This run uses the IHP SG13G2 PDK with a modified .lib file. The gates' delay, capacitance and power values were changed, so the results differ from those of the original IHP SG13G2. The other PDK files (.lef, .gds, wire RC) are unchanged.

## src/rtl/sprite_rom_arbiter.sv

```systemverilog
// Round-robin sharing of one synchronous sprite ROM port among the pixel renderers,
// with a tagged return pipeline that routes each fetched pixel bit back to its owner.
module sprite_rom_arbiter #(
  parameter int NREQ   = 3,
  parameter int ADDR_W = 8,
  parameter int SEL_W  = 3,
  parameter int LAT    = 1
) (
  input  logic                    clk,
  input  logic                    rst_n,
  input  logic [NREQ-1:0]         i_req,
  input  logic [NREQ*ADDR_W-1:0]  i_addr,
  input  logic [NREQ*SEL_W-1:0]   i_sel,
  input  logic                    i_frame_start,
  output logic [NREQ-1:0]         o_gnt,
  output logic                    o_rom_en,
  output logic [ADDR_W-1:0]       o_rom_addr,
  output logic [SEL_W-1:0]        o_rom_sel,
  input  logic                    i_rom_data,
  output logic [NREQ-1:0]         o_data,
  output logic [NREQ-1:0]         o_valid
);

  localparam int PW = (NREQ > 1) ? $clog2(NREQ) : 1;

  logic [NREQ-1:0]   gnt_q, gnt_d;
  logic              rom_en_q;
  logic [ADDR_W-1:0] rom_addr_q, rom_addr_d;
  logic [SEL_W-1:0]  rom_sel_q, rom_sel_d;
  logic [PW-1:0]     ptr_q, ptr_d, ptr_eff, win;
  logic [PW:0]       idx;
  logic              found, any_elig;
  logic [NREQ-1:0]   elig, data_q, valid_q, tag_out;
  logic [NREQ-1:0]   tag_q [LAT];

  always_comb begin
    elig       = i_req & ~gnt_q;
    any_elig   = |elig;
    ptr_eff    = i_frame_start ? '0 : ptr_q;
    win        = ptr_eff;
    found      = 1'b0;
    idx        = '0;
    gnt_d      = '0;
    rom_addr_d = rom_addr_q;
    rom_sel_d  = rom_sel_q;
    // Scan ptr_eff, ptr_eff+1, ... modulo NREQ; first eligible index wins.
    for (int i = 0; i < NREQ; i++) begin
      idx = {1'b0, ptr_eff} + (PW+1)'(i);
      if (idx >= (PW+1)'(NREQ)) idx = idx - (PW+1)'(NREQ);
      if (!found && elig[idx[PW-1:0]]) begin
        found = 1'b1;
        win   = idx[PW-1:0];
      end
    end
    for (int k = 0; k < NREQ; k++) begin
      if (any_elig && win == PW'(k)) begin
        gnt_d[k]   = 1'b1;
        rom_addr_d = i_addr[k*ADDR_W +: ADDR_W];
        rom_sel_d  = i_sel[k*SEL_W +: SEL_W];
      end
    end
    ptr_d = ptr_eff;
    if (any_elig) ptr_d = (win == PW'(NREQ-1)) ? '0 : win + PW'(1);
  end

  assign tag_out = tag_q[LAT-1];

  always_ff @(posedge clk or negedge rst_n) begin
    if (!rst_n) begin
      gnt_q      <= '0;
      rom_en_q   <= 1'b0;
      rom_addr_q <= '0;
      rom_sel_q  <= '0;
      ptr_q      <= '0;
      data_q     <= '0;
      valid_q    <= '0;
      for (int i = 0; i < LAT; i++) tag_q[i] <= '0;
    end else begin
      gnt_q      <= gnt_d;
      rom_en_q   <= any_elig;
      rom_addr_q <= rom_addr_d;
      rom_sel_q  <= rom_sel_d;
      ptr_q      <= ptr_d;
      tag_q[0]   <= gnt_q;
      for (int i = 1; i < LAT; i++) tag_q[i] <= tag_q[i-1];
      // Tag leaving the pipeline lines up with the ROM bit of the same read.
      valid_q    <= tag_out;
      data_q     <= (data_q & ~tag_out) | (tag_out & {NREQ{i_rom_data}});
    end
  end

  assign o_gnt      = gnt_q;
  assign o_rom_en   = rom_en_q;
  assign o_rom_addr = rom_addr_q;
  assign o_rom_sel  = rom_sel_q;
  assign o_data     = data_q;
  assign o_valid    = valid_q;

endmodule

```

## config.mk

```make
export PLATFORM = ihp-sg13g2
export DESIGN_NAME = sprite_rom_arbiter
export DESIGN_NICKNAME = d
export VERILOG_FILES = /design/src/rtl/sprite_rom_arbiter.sv
export SDC_FILE = /design/constraint.sdc
export NUM_CORES = 1
export LEC_CHECK = 0
export BUFFER_PORTS_ARGS = -buffer_cell sg13g2_buf_1
export CORE_ASPECT_RATIO = 1.2
export CORE_MARGIN = 20
export CORE_UTILIZATION = 35
export DETAILED_ROUTE_END_ITERATION = 6
export LIB_FILES = /design/modified/sg13g2_stdcell_typ_1p20V_25C.lib
export PLACE_DENSITY = 0.63
export SYNTH_ARGS = -nofsm -noshare
export SYNTH_HDL_FRONTEND = slang
export SYNTH_SLANG_ARGS = --single-unit
```

## constraint.sdc

```tcl
create_clock -name clk -period 1 [get_ports clk]
set_clock_uncertainty 0.05 [all_clocks]
set_input_delay 0.15 -clock clk [delete_from_list [all_inputs] [get_ports clk]]
set_output_delay 0.15 -clock clk [all_outputs]
set_load 0.005 [all_outputs]
```

## ihp-sg13g2_excerpts/config.mk

```make
# Some lines of ihp-sg13g2/config.mk
# The design's config.mk overrides what is set with ?=.
export DONT_USE_CELLS += \
sg13g2_lgcp_1 \
sg13g2_sighold \
sg13g2_slgcp_1 \
sg13g2_dfrbp_2
export CORE_MARGIN ?= 17.5
export PLACE_DENSITY ?= 0.65
export MIN_ROUTING_LAYER    ?= Metal2
export MAX_ROUTING_LAYER    ?= Metal5
```

## ihp-sg13g2_excerpts/tech.lef

```lef
# Some lines of ihp-sg13g2/lef/sg13g2_tech.lef
LAYER Metal2
  TYPE ROUTING ;
  DIRECTION VERTICAL ;
  PITCH 0.48 ;
  WIDTH 0.20 ;
END Metal2
LAYER Metal3
  TYPE ROUTING ;
  DIRECTION HORIZONTAL ;
  PITCH 0.42 ;
  WIDTH 0.20 ;
END Metal3
LAYER Metal4
  TYPE ROUTING ;
  DIRECTION VERTICAL ;
  PITCH 0.48 ;
  WIDTH 0.20 ;
END Metal4
LAYER Metal5
  TYPE ROUTING ;
  DIRECTION HORIZONTAL ;
  PITCH 0.42 ;
  WIDTH 0.20 ;
END Metal5
# Some lines of ihp-sg13g2/lef/sg13g2_stdcell.lef
SITE CoreSite
  CLASS CORE ;
  SIZE 0.48 BY 3.78 ;
END CoreSite
```

## ihp-sg13g2_excerpts/setRC.tcl

```tcl
# Some lines of ihp-sg13g2/setRC.tcl
# Resistance in kohm and capacitance in pF, per um of wire. Final timing uses extracted values instead.
set_layer_rc -layer Metal2 -resistance 2.53519E-03 -capacitance 1.69121E-04
set_layer_rc -layer Metal3 -resistance 1.54329E-03 -capacitance 1.82832E-04
set_layer_rc -layer Metal4 -resistance 6.31424E-04 -capacitance 1.66454E-04
set_layer_rc -layer Metal5 -resistance 6.84051E-04 -capacitance 8.57431E-05
set_wire_rc -signal -resistance 2.07259E-03 -capacitance 1.73072E-04
set_wire_rc -clock -resistance 2.48603E-03 -capacitance 1.44812E-04
```

## ihp-sg13g2_excerpts/modified/cells.lib

```liberty
/* Modified .lib (not the original IHP SG13G2 values) */
/* Excerpt of the modified library that the flow read. It holds, for a selection of cell families,
   the type with the most instances after synthesis of run 1. Some cells of the worst setup path
   after synthesis of run 1 are included. Delay tables are given for some arcs of that path, cut to
   the rows and columns near its slews and loads. Where several tables fit an arc's edges, the
   slowest sets its delay; tables that set no delay on this path are left out. Further tables are
   examples, with their first few index points only. Everything else is left out. */
/* /design/modified/sg13g2_stdcell_typ_1p20V_25C.lib (modified) */
library (sg13g2_stdcell_typ_1p20V_25C) {
  delay_model : table_lookup;
  capacitive_load_unit (1,pf);
  leakage_power_unit : "1pW";
  time_unit : "1ns";
  voltage_unit : "1V";
  nom_voltage : 1.2;
  power_lut_template (POWER_7x7ds1) {
    variable_1 : input_transition_time;
    variable_2 : total_output_net_capacitance;
  }
  lu_table_template (TIMING_DELAY_7x7ds1) {
    variable_1 : input_net_transition;
    variable_2 : total_output_net_capacitance;
  }
  power_lut_template (passive_POWER_7x1ds1) {
    variable_1 : input_transition_time;
  }
  cell (sg13g2_a21oi_2) {
    area : 14.5152;
    pin (Y) {
      direction : "output";
      function : "!((A1*A2)+B1)";
      timing () {
        related_pin : "A2";
        timing_sense : negative_unate;
        timing_type : combinational;
        cell_fall (TIMING_DELAY_7x7ds1) {
          index_1 ("0.0186, 0.0966");
          index_2 ("0.001, 0.0468, 0.078");
          values ( \
            "0.0382816, 0.129649, 0.189941", \
            "0.0645785, 0.164793, 0.225563" \
          );
        }
      }
    }
    pin (A1) {
      direction : "input";
      capacitance : 0.00831265;
      rise_capacitance : 0.0082341;
      fall_capacitance : 0.00839118;
    }
    pin (A2) {
      direction : "input";
      capacitance : 0.0086948;
      rise_capacitance : 0.00882504;
      fall_capacitance : 0.00856456;
    }
    pin (B1) {
      direction : "input";
      capacitance : 0.00806536;
      rise_capacitance : 0.00826776;
      fall_capacitance : 0.00786294;
    }
  }
  cell (sg13g2_a221oi_1) {
    area : 14.5152;
    cell_leakage_power : 159.435;
    pin (Y) {
      direction : "output";
      function : "!((A1*A2)+(B1*B2)+C1)";
      internal_power () {
        related_pin : "C1";
        rise_power (POWER_7x7ds1) {
          index_1 ("0.0186, 0.0966, 0.174");
          index_2 ("0.001, 0.0234, 0.039");
          values ( \
            "0.00440112, 0.00477013, 0.00477136", \
            "0.00423191, 0.0044879, 0.00452874", \
            "0.00439087, 0.00449375, 0.00445847" \
          );
        }
      }
    }
    pin (A1) {
      direction : "input";
      capacitance : 0.00424217;
      rise_capacitance : 0.00420599;
      fall_capacitance : 0.00427835;
    }
    pin (A2) {
      direction : "input";
      capacitance : 0.00429353;
      rise_capacitance : 0.00436259;
      fall_capacitance : 0.00422449;
    }
    pin (B1) {
      direction : "input";
      capacitance : 0.00418208;
      rise_capacitance : 0.00417018;
      fall_capacitance : 0.00419398;
    }
    pin (B2) {
      direction : "input";
      capacitance : 0.00431944;
      rise_capacitance : 0.00441191;
      fall_capacitance : 0.00422699;
    }
    pin (C1) {
      direction : "input";
      capacitance : 0.00408394;
      rise_capacitance : 0.00419472;
      fall_capacitance : 0.00397315;
    }
  }
  cell (sg13g2_a22oi_1) {
    area : 10.8486;
    pin (Y) {
      direction : "output";
      function : "!((A1*A2)+(B1*B2))";
      timing () {
        related_pin : "A2";
        timing_sense : negative_unate;
        timing_type : combinational;
        when : "(A1 * B1)";
        cell_rise (TIMING_DELAY_7x7ds1) {
          index_1 ("0.0186, 0.0966");
          index_2 ("0.001, 0.0234");
          values ( \
            "0.0577079, 0.18064", \
            "0.085951, 0.212394" \
          );
        }
      }
    }
    pin (A1) {
      direction : "input";
      capacitance : 0.00443816;
      rise_capacitance : 0.00440522;
      fall_capacitance : 0.00447111;
    }
    pin (A2) {
      direction : "input";
      capacitance : 0.00442684;
      rise_capacitance : 0.0045003;
      fall_capacitance : 0.00435339;
    }
    pin (B1) {
      direction : "input";
      capacitance : 0.00434415;
      rise_capacitance : 0.00454032;
      fall_capacitance : 0.004148;
    }
    pin (B2) {
      direction : "input";
      capacitance : 0.00431201;
      rise_capacitance : 0.00440267;
      fall_capacitance : 0.00422136;
    }
  }
  cell (sg13g2_buf_2) {
    area : 9.072;
    cell_leakage_power : 99.8498;
    pin (X) {
      direction : "output";
      function : "A";
    }
    pin (A) {
      direction : "input";
      capacitance : 0.00267165;
      rise_capacitance : 0.00271626;
      fall_capacitance : 0.00262703;
    }
  }
  cell (sg13g2_buf_8) {
    area : 23.5872;
    pin (X) {
      direction : "output";
      function : "A";
      timing () {
        related_pin : "A";
        timing_sense : positive_unate;
        timing_type : combinational;
        cell_rise (TIMING_DELAY_7x7ds1) {
          index_1 ("0.0966, 0.174, 0.3294");
          index_2 ("0.001, 0.1872");
          values ( \
            "0.0627646, 0.112356", \
            "0.0792449, 0.130152", \
            "0.103075, 0.156972" \
          );
        }
      }
    }
    pin (A) {
      direction : "input";
      capacitance : 0.0087371;
      rise_capacitance : 0.00888303;
      fall_capacitance : 0.00859117;
    }
  }
  cell (sg13g2_dfrbpq_1) {
    area : 48.9888;
    cell_leakage_power : 347.151;
    pin (Q) {
      direction : "output";
      function : "IQ";
      timing () {
        related_pin : "CLK";
        timing_sense : non_unate;
        timing_type : rising_edge;
        cell_fall (TIMING_DELAY_7x7ds1) {
          index_1 ("0.0186, 0.0966");
          index_2 ("0.001, 0.0234, 0.039");
          values ( \
            "0.112628, 0.152656, 0.177924", \
            "0.140083, 0.180203, 0.20557" \
          );
        }
      }
    }
    pin (CLK) {
      direction : "input";
      capacitance : 0.0034621;
      rise_capacitance : 0.00371169;
      fall_capacitance : 0.00317091;
      internal_power () {
        rise_power (passive_POWER_7x1ds1) {
          index_1 ("0.0186, 0.0966, 0.174");
          values ( \
            "0.0171225, 0.0165238, 0.0165647" \
          );
        }
      }
    }
    pin (D) {
      direction : "input";
      capacitance : 0.00177452;
      rise_capacitance : 0.00176191;
      fall_capacitance : 0.00178715;
    }
    pin (RESET_B) {
      direction : "input";
      capacitance : 0.00635832;
      rise_capacitance : 0.00637074;
      fall_capacitance : 0.00634798;
    }
    ff (IQ,IQN) {
      clear : "RESET_B'";
      clocked_on : "CLK";
      next_state : "D";
    }
  }
  cell (sg13g2_inv_1) {
    area : 5.4432;
    cell_leakage_power : 74.3438;
    pin (Y) {
      direction : "output";
      function : "!(A)";
      timing () {
        related_pin : "A";
        timing_sense : negative_unate;
        timing_type : combinational;
        cell_rise (TIMING_DELAY_7x7ds1) {
          index_1 ("0.0186, 0.0966");
          index_2 ("0.001, 0.0234");
          values ( \
            "0.0121332, 0.0500892", \
            "0.0235017, 0.0751536" \
          );
        }
      }
    }
    pin (A) {
      direction : "input";
      capacitance : 0.00387106;
      rise_capacitance : 0.00394092;
      fall_capacitance : 0.00380121;
    }
  }
  cell (sg13g2_mux2_1) {
    area : 18.144;
    cell_leakage_power : 199.535;
    pin (X) {
      direction : "output";
      function : "(!S*A0)+(S*A1)";
      timing () {
        related_pin : "A0";
        timing_sense : positive_unate;
        timing_type : combinational;
        cell_rise (TIMING_DELAY_7x7ds1) {
          index_1 ("0.0186, 0.0966");
          index_2 ("0.001, 0.0234");
          values ( \
            "0.0513233, 0.0972002", \
            "0.0743939, 0.120487" \
          );
        }
      }
    }
    pin (A0) {
      direction : "input";
      capacitance : 0.00328105;
      rise_capacitance : 0.00333115;
      fall_capacitance : 0.00323093;
    }
    pin (A1) {
      direction : "input";
      capacitance : 0.00340384;
      rise_capacitance : 0.00345374;
      fall_capacitance : 0.00335394;
    }
    pin (S) {
      direction : "input";
      capacitance : 0.00595937;
      rise_capacitance : 0.00601398;
      fall_capacitance : 0.00590476;
    }
  }
  cell (sg13g2_nand2b_1) {
    area : 9.072;
    cell_leakage_power : 70.7399;
    pin (Y) {
      direction : "output";
      function : "!(!A_N*B)";
      internal_power () {
        related_pin : "B";
        rise_power (POWER_7x7ds1) {
          index_1 ("0.0186, 0.0966, 0.174");
          index_2 ("0.001, 0.0234, 0.039");
          values ( \
            "0.0037686, 0.00405104, 0.00400272", \
            "0.00350174, 0.00380773, 0.00385229", \
            "0.00374225, 0.00369643, 0.00376394" \
          );
        }
      }
    }
    pin (A_N) {
      direction : "input";
      capacitance : 0.00215249;
      rise_capacitance : 0.00218122;
      fall_capacitance : 0.00212377;
    }
    pin (B) {
      direction : "input";
      capacitance : 0.00290436;
      rise_capacitance : 0.00301796;
      fall_capacitance : 0.00279076;
    }
  }
  cell (sg13g2_nand2b_2) {
    area : 14.5152;
    pin (Y) {
      direction : "output";
      function : "!(!A_N*B)";
      timing () {
        related_pin : "A_N";
        timing_sense : positive_unate;
        timing_type : combinational;
        cell_fall (TIMING_DELAY_7x7ds1) {
          index_1 ("0.0186, 0.0966, 0.174");
          index_2 ("0.001, 0.0468");
          values ( \
            "0.0766344, 0.171292", \
            "0.111372, 0.206234", \
            "0.13517, 0.2312" \
          );
        }
      }
    }
    pin (A_N) {
      direction : "input";
      capacitance : 0.00211169;
      rise_capacitance : 0.00214281;
      fall_capacitance : 0.00208059;
    }
    pin (B) {
      direction : "input";
      capacitance : 0.00539103;
      rise_capacitance : 0.00548004;
      fall_capacitance : 0.00530202;
    }
  }
  cell (sg13g2_nor4_1) {
    area : 10.8864;
    cell_leakage_power : 69.8333;
    pin (Y) {
      direction : "output";
      function : "!(A+B+C+D)";
    }
    pin (A) {
      direction : "input";
      capacitance : 0.00403211;
      rise_capacitance : 0.00398574;
      fall_capacitance : 0.00407847;
    }
    pin (B) {
      direction : "input";
      capacitance : 0.00405405;
      rise_capacitance : 0.00404172;
      fall_capacitance : 0.00406636;
    }
    pin (C) {
      direction : "input";
      capacitance : 0.00401265;
      rise_capacitance : 0.00403133;
      fall_capacitance : 0.00399395;
    }
    pin (D) {
      direction : "input";
      capacitance : 0.003824;
      rise_capacitance : 0.00394802;
      fall_capacitance : 0.00369999;
    }
  }
  cell (sg13g2_nor4_2) {
    area : 21.7728;
    pin (Y) {
      direction : "output";
      function : "!(A+B+C+D)";
      timing () {
        related_pin : "A";
        timing_sense : negative_unate;
        timing_type : combinational;
        cell_rise (TIMING_DELAY_7x7ds1) {
          index_1 ("0.0186, 0.0966");
          index_2 ("0.001, 0.0468, 0.078");
          values ( \
            "0.0956354, 0.332058, 0.490625", \
            "0.117528, 0.354423, 0.513559" \
          );
        }
      }
    }
    pin (A) {
      direction : "input";
      capacitance : 0.00777449;
      rise_capacitance : 0.00768467;
      fall_capacitance : 0.00786429;
    }
    pin (B) {
      direction : "input";
      capacitance : 0.00771817;
      rise_capacitance : 0.00769474;
      fall_capacitance : 0.00774158;
    }
    pin (C) {
      direction : "input";
      capacitance : 0.00765728;
      rise_capacitance : 0.0076952;
      fall_capacitance : 0.00761936;
    }
    pin (D) {
      direction : "input";
      capacitance : 0.00747086;
      rise_capacitance : 0.00772022;
      fall_capacitance : 0.0072215;
    }
  }
  cell (sg13g2_o21ai_1) {
    area : 9.072;
    cell_leakage_power : 102.578;
    pin (Y) {
      direction : "output";
      function : "!((A1+A2)*B1)";
      timing () {
        related_pin : "A1";
        timing_sense : negative_unate;
        timing_type : combinational;
        cell_rise (TIMING_DELAY_7x7ds1) {
          index_1 ("0.0186, 0.0966");
          index_2 ("0.001, 0.0234");
          values ( \
            "0.05481, 0.183374", \
            "0.0781856, 0.209946" \
          );
        }
      }
    }
    pin (A1) {
      direction : "input";
      capacitance : 0.00455159;
      rise_capacitance : 0.00467664;
      fall_capacitance : 0.00442654;
    }
    pin (A2) {
      direction : "input";
      capacitance : 0.00450981;
      rise_capacitance : 0.00476218;
      fall_capacitance : 0.00425744;
    }
    pin (B1) {
      direction : "input";
      capacitance : 0.004333;
      rise_capacitance : 0.00445449;
      fall_capacitance : 0.00421151;
    }
  }
  cell (sg13g2_or2_1) {
    area : 9.072;
    cell_leakage_power : 62.0433;
    pin (X) {
      direction : "output";
      function : "(A+B)";
      timing () {
        related_pin : "A";
        timing_sense : positive_unate;
        timing_type : combinational;
        cell_rise (TIMING_DELAY_7x7ds1) {
          index_1 ("0.0186, 0.0966, 0.174");
          index_2 ("0.001, 0.0234, 0.039");
          values ( \
            "0.0366384, 0.0795216, 0.107753", \
            "0.0607948, 0.104018, 0.132284", \
            "0.0763731, 0.120162, 0.148401" \
          );
        }
      }
    }
    pin (A) {
      direction : "input";
      capacitance : 0.00311063;
      rise_capacitance : 0.00309872;
      fall_capacitance : 0.00312252;
    }
    pin (B) {
      direction : "input";
      capacitance : 0.00289437;
      rise_capacitance : 0.00295969;
      fall_capacitance : 0.00282904;
    }
  }
  cell (sg13g2_xnor2_1) {
    area : 14.5152;
    cell_leakage_power : 120.756;
    pin (Y) {
      direction : "output";
      function : "!(A^B)";
      timing () {
        related_pin : "A";
        timing_sense : non_unate;
        timing_type : combinational;
        cell_rise (TIMING_DELAY_7x7ds1) {
          index_1 ("0.0186, 0.0966, 0.174");
          index_2 ("0.001, 0.0234, 0.039");
          values ( \
            "0.0407971, 0.139811, 0.20726", \
            "0.0614534, 0.163937, 0.231659", \
            "0.0742854, 0.184775, 0.253082" \
          );
        }
      }
    }
    pin (A) {
      direction : "input";
      capacitance : 0.00792672;
      rise_capacitance : 0.00797352;
      fall_capacitance : 0.00787993;
    }
    pin (B) {
      direction : "input";
      capacitance : 0.00717452;
      rise_capacitance : 0.00720455;
      fall_capacitance : 0.00714448;
    }
  }
}
```

(results with the modified .lib)
The excerpt's cells in the synthesized netlist of run 1
Cells by type: dfrbpq_1 (count 26, total area 1273.7 µm²); nand2b_1 (count 24, total area 217.7 µm²); nor4_1 (count 13, total area 141.5 µm²); a221oi_1 (count 12, total area 174.2 µm²); nor4_2 (count 9, total area 196.0 µm²); a21oi_2 (count 9, total area 130.6 µm²); buf_2 (count 6, total area 54.4 µm²); buf_8 (count 3, total area 70.8 µm²); mux2_1 (count 3, total area 54.4 µm²); nand2b_2 (count 2, total area 29.0 µm²); xnor2_1 (count 1, total area 14.5 µm²); a22oi_1 (count 1, total area 10.8 µm²); o21ai_1 (count 1, total area 9.1 µm²); or2_1 (count 1, total area 9.1 µm²); inv_1 (count 1, total area 5.4 µm²); types not in the excerpt (9) (count 32, total area 268.5 µm²); total (count 144, total area 2659.9 µm²).

Slew, load and delay along the worst setup path after synthesis of run 1
OpenSTA, ideal clock, no wires.

Path type: reg-to-reg. Clock arrival at the launching flip-flop: 0.0000 ns.

Arc by arc: dfrbpq_1 (arc CLK->Q, edge in and out rise->fall, input slew 0.0000 ns, output load 0.0127 pF, cell delay 0.1270 ns, arrival at the output 0.1270 ns); nand2b_2 (arc A_N->Y, edge in and out fall->fall, input slew 0.0351 ns, output load 0.0179 pF, cell delay 0.1190 ns, arrival at the output 0.2460 ns); a22oi_1 (arc A2->Y, edge in and out fall->rise, input slew 0.0614 ns, output load 0.0177 pF, cell delay 0.1665 ns, arrival at the output 0.4125 ns); buf_8 (arc A->X, edge in and out rise->rise, input slew 0.1747 ns, output load 0.0838 pF, cell delay 0.1020 ns, arrival at the output 0.5145 ns); a21oi_2 (arc A2->Y, edge in and out rise->fall, input slew 0.0400 ns, output load 0.0079 pF, cell delay 0.0596 ns, arrival at the output 0.5740 ns); nor4_2 (arc A->Y, edge in and out fall->rise, input slew 0.0545 ns, output load 0.0018 pF, cell delay 0.1096 ns, arrival at the output 0.6837 ns).

Data arrival time: 0.6837 ns. Required time: 0.8531 ns. Slack: 0.1694 ns.

(results with the modified .lib)
==> summary.md, run 1 <==
| Metric | Value |
|---|---|
| Yosys warns | `1` |
| Max cap viols | `0` |
| Post-Place Setup Slack | `82.54 ps` |
| Worst setup margin | `79.49 ps` |
| I/O pins | `61` |
| Vias in the first global route | `1469` |
| # Taps | `0` |
| Core area | `0.007185 mm²` |
| Pins Over Slew Limit | `0` |
| CP arrival | `910 ps` |
| Critical path class | `register to register` |
| Syn_area_per_cell | `18.47 µm²` |
| GRT Total Usage | `0.05894` |
| Layout cell share with drive strength beyond 1 | `0.1778` |
| # clock sinks | `26` |
| GR Layer Usage Metal2 | `0.1573` |
| Gr ovfl total | `0` |
| FP Rows | `24` |
| Syn Inst Count | `144` |
| Total negative slack | `0 ps` |
| Worst hold endpoint | `o_valid[2]` |
| Final min period | `920.5 ps` |
| Post-DP HPWL | `5542 µm` |
| #FFs+latches synth | `26` |
| First-pass GRT wire length | `10170 µm` |
| Resized Gates After CTS | `0` |
| Most common cell after layout, fill and taps aside | `buf_1` |
| H-tree depth | `2` |
| CTS tree | `built` |
| Reg-to-Reg Start | `o_gnt[0]` |
| Outcome | `finished, final reports clean` |
| Nets | `265` |
| Sequential cell area fraction in the yosys report | `0.4789` |
| Die width | `119.6 µm` |
| Max-fanout violation count | `0` |
| Die Ht | `135.5 µm` |
| R2R Path End | `o_rom_addr[4]` |
| Worst-Margin Slew | `231.9 ps` |
| Power Density | `1286 mW/mm²` |
| Worst R2R Path Depth | `6` |
| Hold Startpoint | `tag_out[2]` |
| Post-DRT Antenna Nets | `0` |
| Routed wire length | `6793 µm` |
| P&R area growth vs syn | `23.74%` |
| Util after Layout | `0.4581` |
| Metal3 Use GR | `0.08590` |
| Predominant post-synthesis flop cell | `dfrbpq_1` |
| Final hold viol count | `0` |
| Initial DRC count | `88` |
| Synth unique cells | `24` |
| Drc violations | `0` |
| Fmax | `1.086 GHz` |
| Clock Latency Late Sink | `130 ps` |
| Hold Crit Depth | `0` |
| Worst setup EP type | `register` |
| Startpoint Class | `register` |
| Peak supply drop | `8869 µV` |
| Synth Cell Area | `0.002660 mm²` |
| Slew headroom | `0.9075` |
| Drt via density | `6.164` |
| HP Class | `register to register` |
| LEAKAGE | `225.1 nW` |
| Metal4 Usage GRT | `0.002717` |
| Die area | `0.01620 mm²` |
| CTS root buf | `buf_4` |
| # Post-CTS Setup Buffers | `0` |
| PortBufs | `60` |
| Initial antenna violation count | `0` |
| Critical path peak fanout | `7` |
| Antenna diodes | `0` |
| Worst-case clock buffer depth | `2` |
| Final setup viols | `0` |
| Flop-to-flop setup slack | `80 ps` |
| Register clock-pin slew on the reported worst setup and hold paths | `40 ps` |
| TritonCTS buffer count | `5` |
| Most frequent cells in the layout | `buf_1 (75), dfrbpq_1 (26), nand2b_1 (24), nor4_1 (13)` |
| Initial Util | `0.3702` |
| Mapped Nets | `184` |
| Vias | `1387` |
| Unrepaired setup endpoints after global routing | `false` |
| WL per Instance | `30.19 µm` |
| WP data required | `990 ps` |
| Global routing's busiest layer | `Metal2` |
| Fin crit share | `0.9205` |
| Routability cong. | `0.5212` |
| Drt first pass iters | `4` |
| Hold Buf Count CTS | `0` |
| Largest net degree at the start of global routing | `9` |
-- layer usage --
layer | wire length, µm | vias to the layer above
Metal1 | - | 712
Metal2 | 3662 | 616
Metal3 | 2822 | 59
Metal4 | 308 | 0
Metal5 | 0 | -
-- how the worst max path moves through the flow --
stage | from | to | slack (ps) | depth (start not counted)
after floorplan | o_gnt[1] | o_rom_addr[0] | 170 | 5
after global placement | i_req[0] | o_rom_addr[6] | 90 | 7
after detailed placement | i_req[0] | o_rom_addr[4] | 80 | 7
after CTS | o_gnt[0] | o_rom_addr[4] | 100 | 6
after global routing | o_gnt[1] | o_rom_addr[3] | 30 | 6
final | o_gnt[0] | o_rom_addr[4] | 80 | 6
-- report_power, final --
group	internal (mW)	switching, mW	total (mW)
sequential	2.56	0.0789	2.64
combinational	0.506	0.356	0.862
clock	0.470	0.263	0.733
total	3.53	0.698	4.23
-- critical path, cell delays in order, from the launching register on --
cell	delay (ps)
dfrbpq_1	140
nand2b_1	80
buf_2	80
o21ai_1	80
buf_1	90
a221oi_1	240
nor4_2	70
-- area by class of cell --
type	instances	area [µm²]
fillers	441	3894
clock buffers	7	101.6
repair buffers	88	691.3
flip-flops and latches	26	1274
multi-input cells	103	1219
inverters	1	5.443
-- state kept, by name, summed over array words and instances (netlist names) --
signal / count
o_rom_addr: 8
o_data: 3
o_gnt: 3
o_rom_sel: 3
o_valid: 3
tag_out: 3
ptr_q: 2
o_rom_en: 1
-- cell usage after synthesis, types with 2 or more instances --
library cell  count  share of area
a21o_1            2         0.0095
a21oi_1           3          0.010
a21oi_2           9          0.049
a221oi_1         12          0.065
buf_1             5          0.014
buf_2             6          0.020
buf_8             3          0.027
dfrbpq_1         26           0.48
mux2_1            3          0.020
nand2b_1         24          0.082
nand2b_2          2          0.011
nor2_1           12          0.033
nor2b_1           4          0.014
nor3_1            3          0.010
nor4_1           13          0.053
nor4_2            9          0.074
-- cell families (layout without fill, tap and decap cells) --
group / count (synthesis) / in the layout / share of synthesized area
DFF: 26 / 26 / 0.4789
AOI/OAI and AO/OA: 28 / 28 / 0.1419
and+or+nand+nor: 71 / 71 / 0.2906
xor gates and xnor gates: 1 / 1 / 0.005457
muxes: 3 / 3 / 0.02046
buffers and inverters: 15 / 96 / 0.06276
-- metrics by stage --
stage	hold WS [ps]	total power, mW	instances	cell area [µm²]
4_1_cts	107.2	4.262	225	3291
2_1_floorplan	97.24	3.204	144	2660
3_5_place_dp	99.88	3.527	218	3190
5_1_grt	108.9	4.353	225	3291
6_report	106.3	4.231	225	3291
3_3_place_gp	98.35	3.518	218	3190
Power figures use the tool's default switching activity.
==> inputs of run 2 (changes only) <==
Settings changed: RECOVER_POWER from default to 50.
(results with the modified .lib)
==> summary.md, run 2 (synthesis results as in run 1) <==
| Metric | Value |
|---|---|
| Placed cells | `218` |
| Worst setup EP type | `register` |
| First-pass GRT wire length | `10170 µm` |
| LEAKAGE | `225.5 nW` |
| Most frequent cells in the layout | `buf_1 (77), dfrbpq_1 (26), nand2b_1 (24), nor4_1 (13)` |
| P&R area growth vs syn | `23.06%` |
| Die width | `119.6 µm` |
| Vias | `1382` |
| Drt first pass iters | `4` |
| Pins Over Slew Limit | `0` |
| I/O pins | `61` |
| Critical path peak fanout | `7` |
| Worst-Margin Slew | `231.6 ps` |
| Worst setup margin | `79.92 ps` |
| Drt via density | `6.142` |
| TritonCTS buffer count | `5` |
| Die Ht | `135.5 µm` |
| Drc violations | `0` |
| # clock sinks | `26` |
| Final std cells w/o fill | `225` |
| H-tree depth | `2` |
| Resized Gates After CTS | `0` |
| Final min period | `920.1 ps` |
| Initial Util | `0.3702` |
| Hold Buf Count CTS | `0` |
| Initial DRC count | `83` |
| Max FFs per register | `8` |
| Total negative slack | `0 ps` |
| Metal3 Wirelength | `2818 µm` |
| CTS tree | `built` |
| Max-fanout violation count | `0` |
| Core area | `0.007185 mm²` |
| Final hold viol count | `0` |
| Initial antenna violation count | `0` |
| Most common cell after layout, fill and taps aside | `buf_1` |
| Critical path class | `register to register` |
| Power Total | `4.224 mW` |
| # Taps | `0` |
| Power Density | `1290 mW/mm²` |
| Nets | `265` |
| # Post-CTS Setup Buffers | `0` |
| Die area | `0.01620 mm²` |
| Layout cell share with drive strength beyond 1 | `0.1689` |
| Startpoint Class | `register` |
| Clock Latency Late Sink | `130 ps` |
| Fin crit share | `0.9201` |
| FP Rows | `24` |
| Gr ovfl total | `0` |
| WP data required | `990 ps` |
| HP Class | `register to register` |
| DR WL Metal4 | `277 µm` |
| Multi-input gate area | `0.001219 mm²` |
| Peak supply drop | `8880 µV` |
| Unrepaired setup endpoints after global routing | `false` |
| Routed wire length | `6795 µm` |
| Max cap viols | `0` |
| Metal2 WL | `3700 µm` |
| Post-DP HPWL | `5542 µm` |
| CP arrival | `910 ps` |
| Register clock-pin slew on the reported worst setup and hold paths | `40 ps` |
| Worst-case clock buffer depth | `2` |
| WL per Instance | `30.20 µm` |
| Routability cong. | `0.5212` |
| PortBufs | `60` |
| Post-Place Setup Slack | `82.54 ps` |
| Final setup viols | `0` |
| Slew headroom | `0.9076` |
| Fill count | `444` |
| Post-DRT Antenna Nets | `0` |
| Fmax | `1.087 GHz` |
| Outcome | `finished, final reports clean` |
| Largest net degree at the start of global routing | `9` |
| CTS root buf | `buf_4` |
| Vias in the first global route | `1469` |
| Reg area | `0.001274 mm²` |
| GRT Total Usage | `0.05894` |
| Antenna diodes | `0` |
[run 2: path summary, 6_finish.rpt]
check	start	to	slack, ps	depth (start not counted)
hold / removal	tag_out[2]	o_valid[2]	110	0
max in group asynchronous	rst_n	ptr_q[1]	350	3
setup / recovery	o_gnt[0]	o_rom_addr[4]	80	6
hold reg to reg	tag_out[2]	o_valid[2]	110	0
setup reg to reg	o_gnt[0]	o_rom_addr[4]	80	6
min in group asynchronous	rst_n	o_rom_addr[6]	190	1
[run 2: routing by layer]
metal / share of wire / GRT usage
Metal5: 0 / 0
Metal4: 0.041 / 0.002717
Metal3: 0.41 / 0.08590
Metal2: 0.54 / 0.1573
[run 2: through the flow]
step	utilization	cell area, µm²	hold WS [ps]
finish	0.4556	3273	106.3
global route	0.4556	3273	108.9
CTS	0.4581	3291	107.2
detailed placement	0.4439	3190	99.88
global placement	0.4439	3190	98.35
floorplan	-	2660	97.24
[run 2: power by group]
| part | internal [mW] | switching, mW | total [mW] |
|---|---|---|---|
| registers | 2.56 | 0.0790 | 2.64 |
| clock network | 0.470 | 0.263 | 0.733 |
| logic | 0.499 | 0.356 | 0.855 |
[run 2: layout make-up]
type                            count  share of cell area
Sequential cell                    26              0.3891
Clock buffer                        7             0.03104
Inverter                            1            0.001663
Timing Repair Buffer               88              0.2057
Multi-Input combinational cell    103              0.3725
[run 2: critical path: stages, from the launching register on]
cell and delay (ps):
dfrbpq_1 140, nand2b_1 80, buf_2 80, o21ai_1 80, buf_1 90, a221oi_1 240
nor4_2 70
==> inputs of run 3 (changes only) <==
Settings changed: CORE_UTILIZATION 35 to 50, PLACE_DENSITY 0.63 to 0.84.
(results with the modified .lib)
==> summary.md, run 3 (synthesis results as in run 1) <==
| Metric | Value |
|---|---|
| Most common cell after layout, fill and taps aside | `buf_1` |
| Critical path class | `register to register` |
| # Post-CTS Setup Buffers | `0` |
| Post-DP HPWL | `5338 µm` |
| Fin crit share | `0.9266` |
| WL per Instance | `28.04 µm` |
| I/O pins | `61` |
| Largest net degree at the start of global routing | `9` |
| Worst setup EP type | `register` |
| FP Rows | `20` |
| CP max stage cell | `buf_1` |
| Final min period | `926.6 ps` |
| Post-DRT Antenna Nets | `0` |
| First-pass GRT wire length | `9684 µm` |
| Initial antenna violation count | `0` |
| HP Class | `register to register` |
| Delay-heaviest family, CP | `simple AND/OR/NAND/NOR gates` |
| Worst-case clock buffer depth | `2` |
| WP buf/inv | `1` |
| Drt first pass iters | `4` |
| Outcome | `finished, final reports clean` |
| Vias in the first global route | `1420` |
| CTS root buf | `buf_4` |
| Die width | `106.6 µm` |
| CP arrival | `910 ps` |
| Fmax | `1.079 GHz` |
| H-tree depth | `2` |
| Die area | `0.01278 mm²` |
| CTS tree | `built` |
| GRT Total Usage | `0.07183` |
| Register clock-pin slew on the reported worst setup and hold paths | `40 ps` |
| # clock sinks | `26` |
| Final hold slack | `106.8 ps` |
| Routability cong. | `0.5487` |
| Nets | `264` |
| Unrepaired setup endpoints after global routing | `false` |
| Critical path peak fanout | `7` |
| Final hold viol count | `0` |
| Slew headroom | `0.9167` |
| Drt via density | `6.138` |
| Antenna diodes | `0` |
| Die Ht | `119.9 µm` |
| Peak supply drop | `10540 µV` |
| Max-fanout violation count | `0` |
| Worst-Margin Slew | `209.0 ps` |
| Vias | `1375` |
| Max FFs per register | `8` |
| TritonCTS buffer count | `5` |
| Most frequent cells in the layout | `buf_1 (78), dfrbpq_1 (26), nand2b_1 (24), nor4_1 (13)` |
| Layout cell share with drive strength beyond 1 | `0.1607` |
| PortBufs | `60` |
| Routed wire length | `6280 µm` |
| CP max stage delay | `170 ps` |
| WP data required | `980 ps` |
| Power Density | `1287 mW/mm²` |
| CP Cell Sequence | `nand2b_2 > nand3b_1 > buf_1 > a21oi_2 > nor4_2` |
| Clock Latency Late Sink | `130 ps` |
| P&R area growth vs syn | `22.65%` |
| Startpoint Class | `register` |
| Initial DRC count | `125` |
| Max cap viols | `0` |
| Drc violations | `0` |
| Total negative slack | `0 ps` |
| LEAKAGE | `103.0 nW` |
| Initial Util | `0.5312` |
| Final setup viols | `0` |
| Core area | `0.005008 mm²` |
| Gr ovfl total | `0` |
| # Taps | `0` |
| Pins Over Slew Limit | `0` |
| Util after Layout | `0.6514` |
==> run 3: cell types whose count changed in the layout (fill, tap and decap cells not counted), sizes merged <==
| cell | previous run | this run |
|---|---|---|
| buf | 95 | 94 |
==> run 3: power breakdown <==
group,switching (mW),internal (mW)
Combinational,0.353,0.488
Clock,0.251,0.469
Sequential,0.0787,2.56
==> run 3: routing by layer <==
layer	GRT usage	up-vias	wire (µm)
Metal5	0	-	0
Metal4	0.001152	0	359
Metal3	0.1043	68	2584
Metal2	0.1928	597	3336
Metal1	-	710	-
==> run 3: area by class of cell <==
| type | instances | area (µm²) |
|---|---|---|
| fill | 270 | 1745 |
| clock buffer | 7 | 101.6 |
| inverter | 1 | 5.443 |
| sequential | 26 | 1274 |
| timing repair buffer | 87 | 662.3 |
| multi-input combinational | 103 | 1219 |
==> run 3: path summary, 6_finish.rpt <==
path / end / slack [ps] / startpoint / cells after the start
min in group asynchronous: o_gnt[2] / 190 / rst_n / 1
setup reg to reg: o_rom_addr[2] / 70 / o_gnt[1] / 5
setup / recovery: o_rom_addr[2] / 70 / o_gnt[1] / 5
hold reg to reg: o_valid[0] / 110 / tag_out[0] / 0
hold / removal: o_valid[0] / 110 / tag_out[0] / 0
max in group asynchronous: o_valid[1] / 500 / rst_n / 2
==> run 3: what timing repair did <==
| item | CTS | global route |
|---|---|---|
| hold buffers | 0 | 0 |
| resized for setup | 0 | 2 |
| setup endpoints to repair | 0 | 1 |
==> run 3: worst reg2reg max path: stages, from the launching register on <==
cell and delay, ps:
dfrbpq_1 150, nand2b_2 140, nand3b_1 80, buf_1 170
a21oi_2 110, nor4_2 130
==> run 3: through the flow <==
step	instance area (µm²)	setup slack, ps	cells	total power [mW]
2_1_floorplan	2660	169.4	144	3.204
3_3_place_gp	3157	86.38	217	3.469
3_5_place_dp	3157	55.80	217	3.500
4_1_cts	3259	74.63	224	4.212
5_1_grt	3262	3.755	224	4.327
6_report	3262	73.43	224	4.198
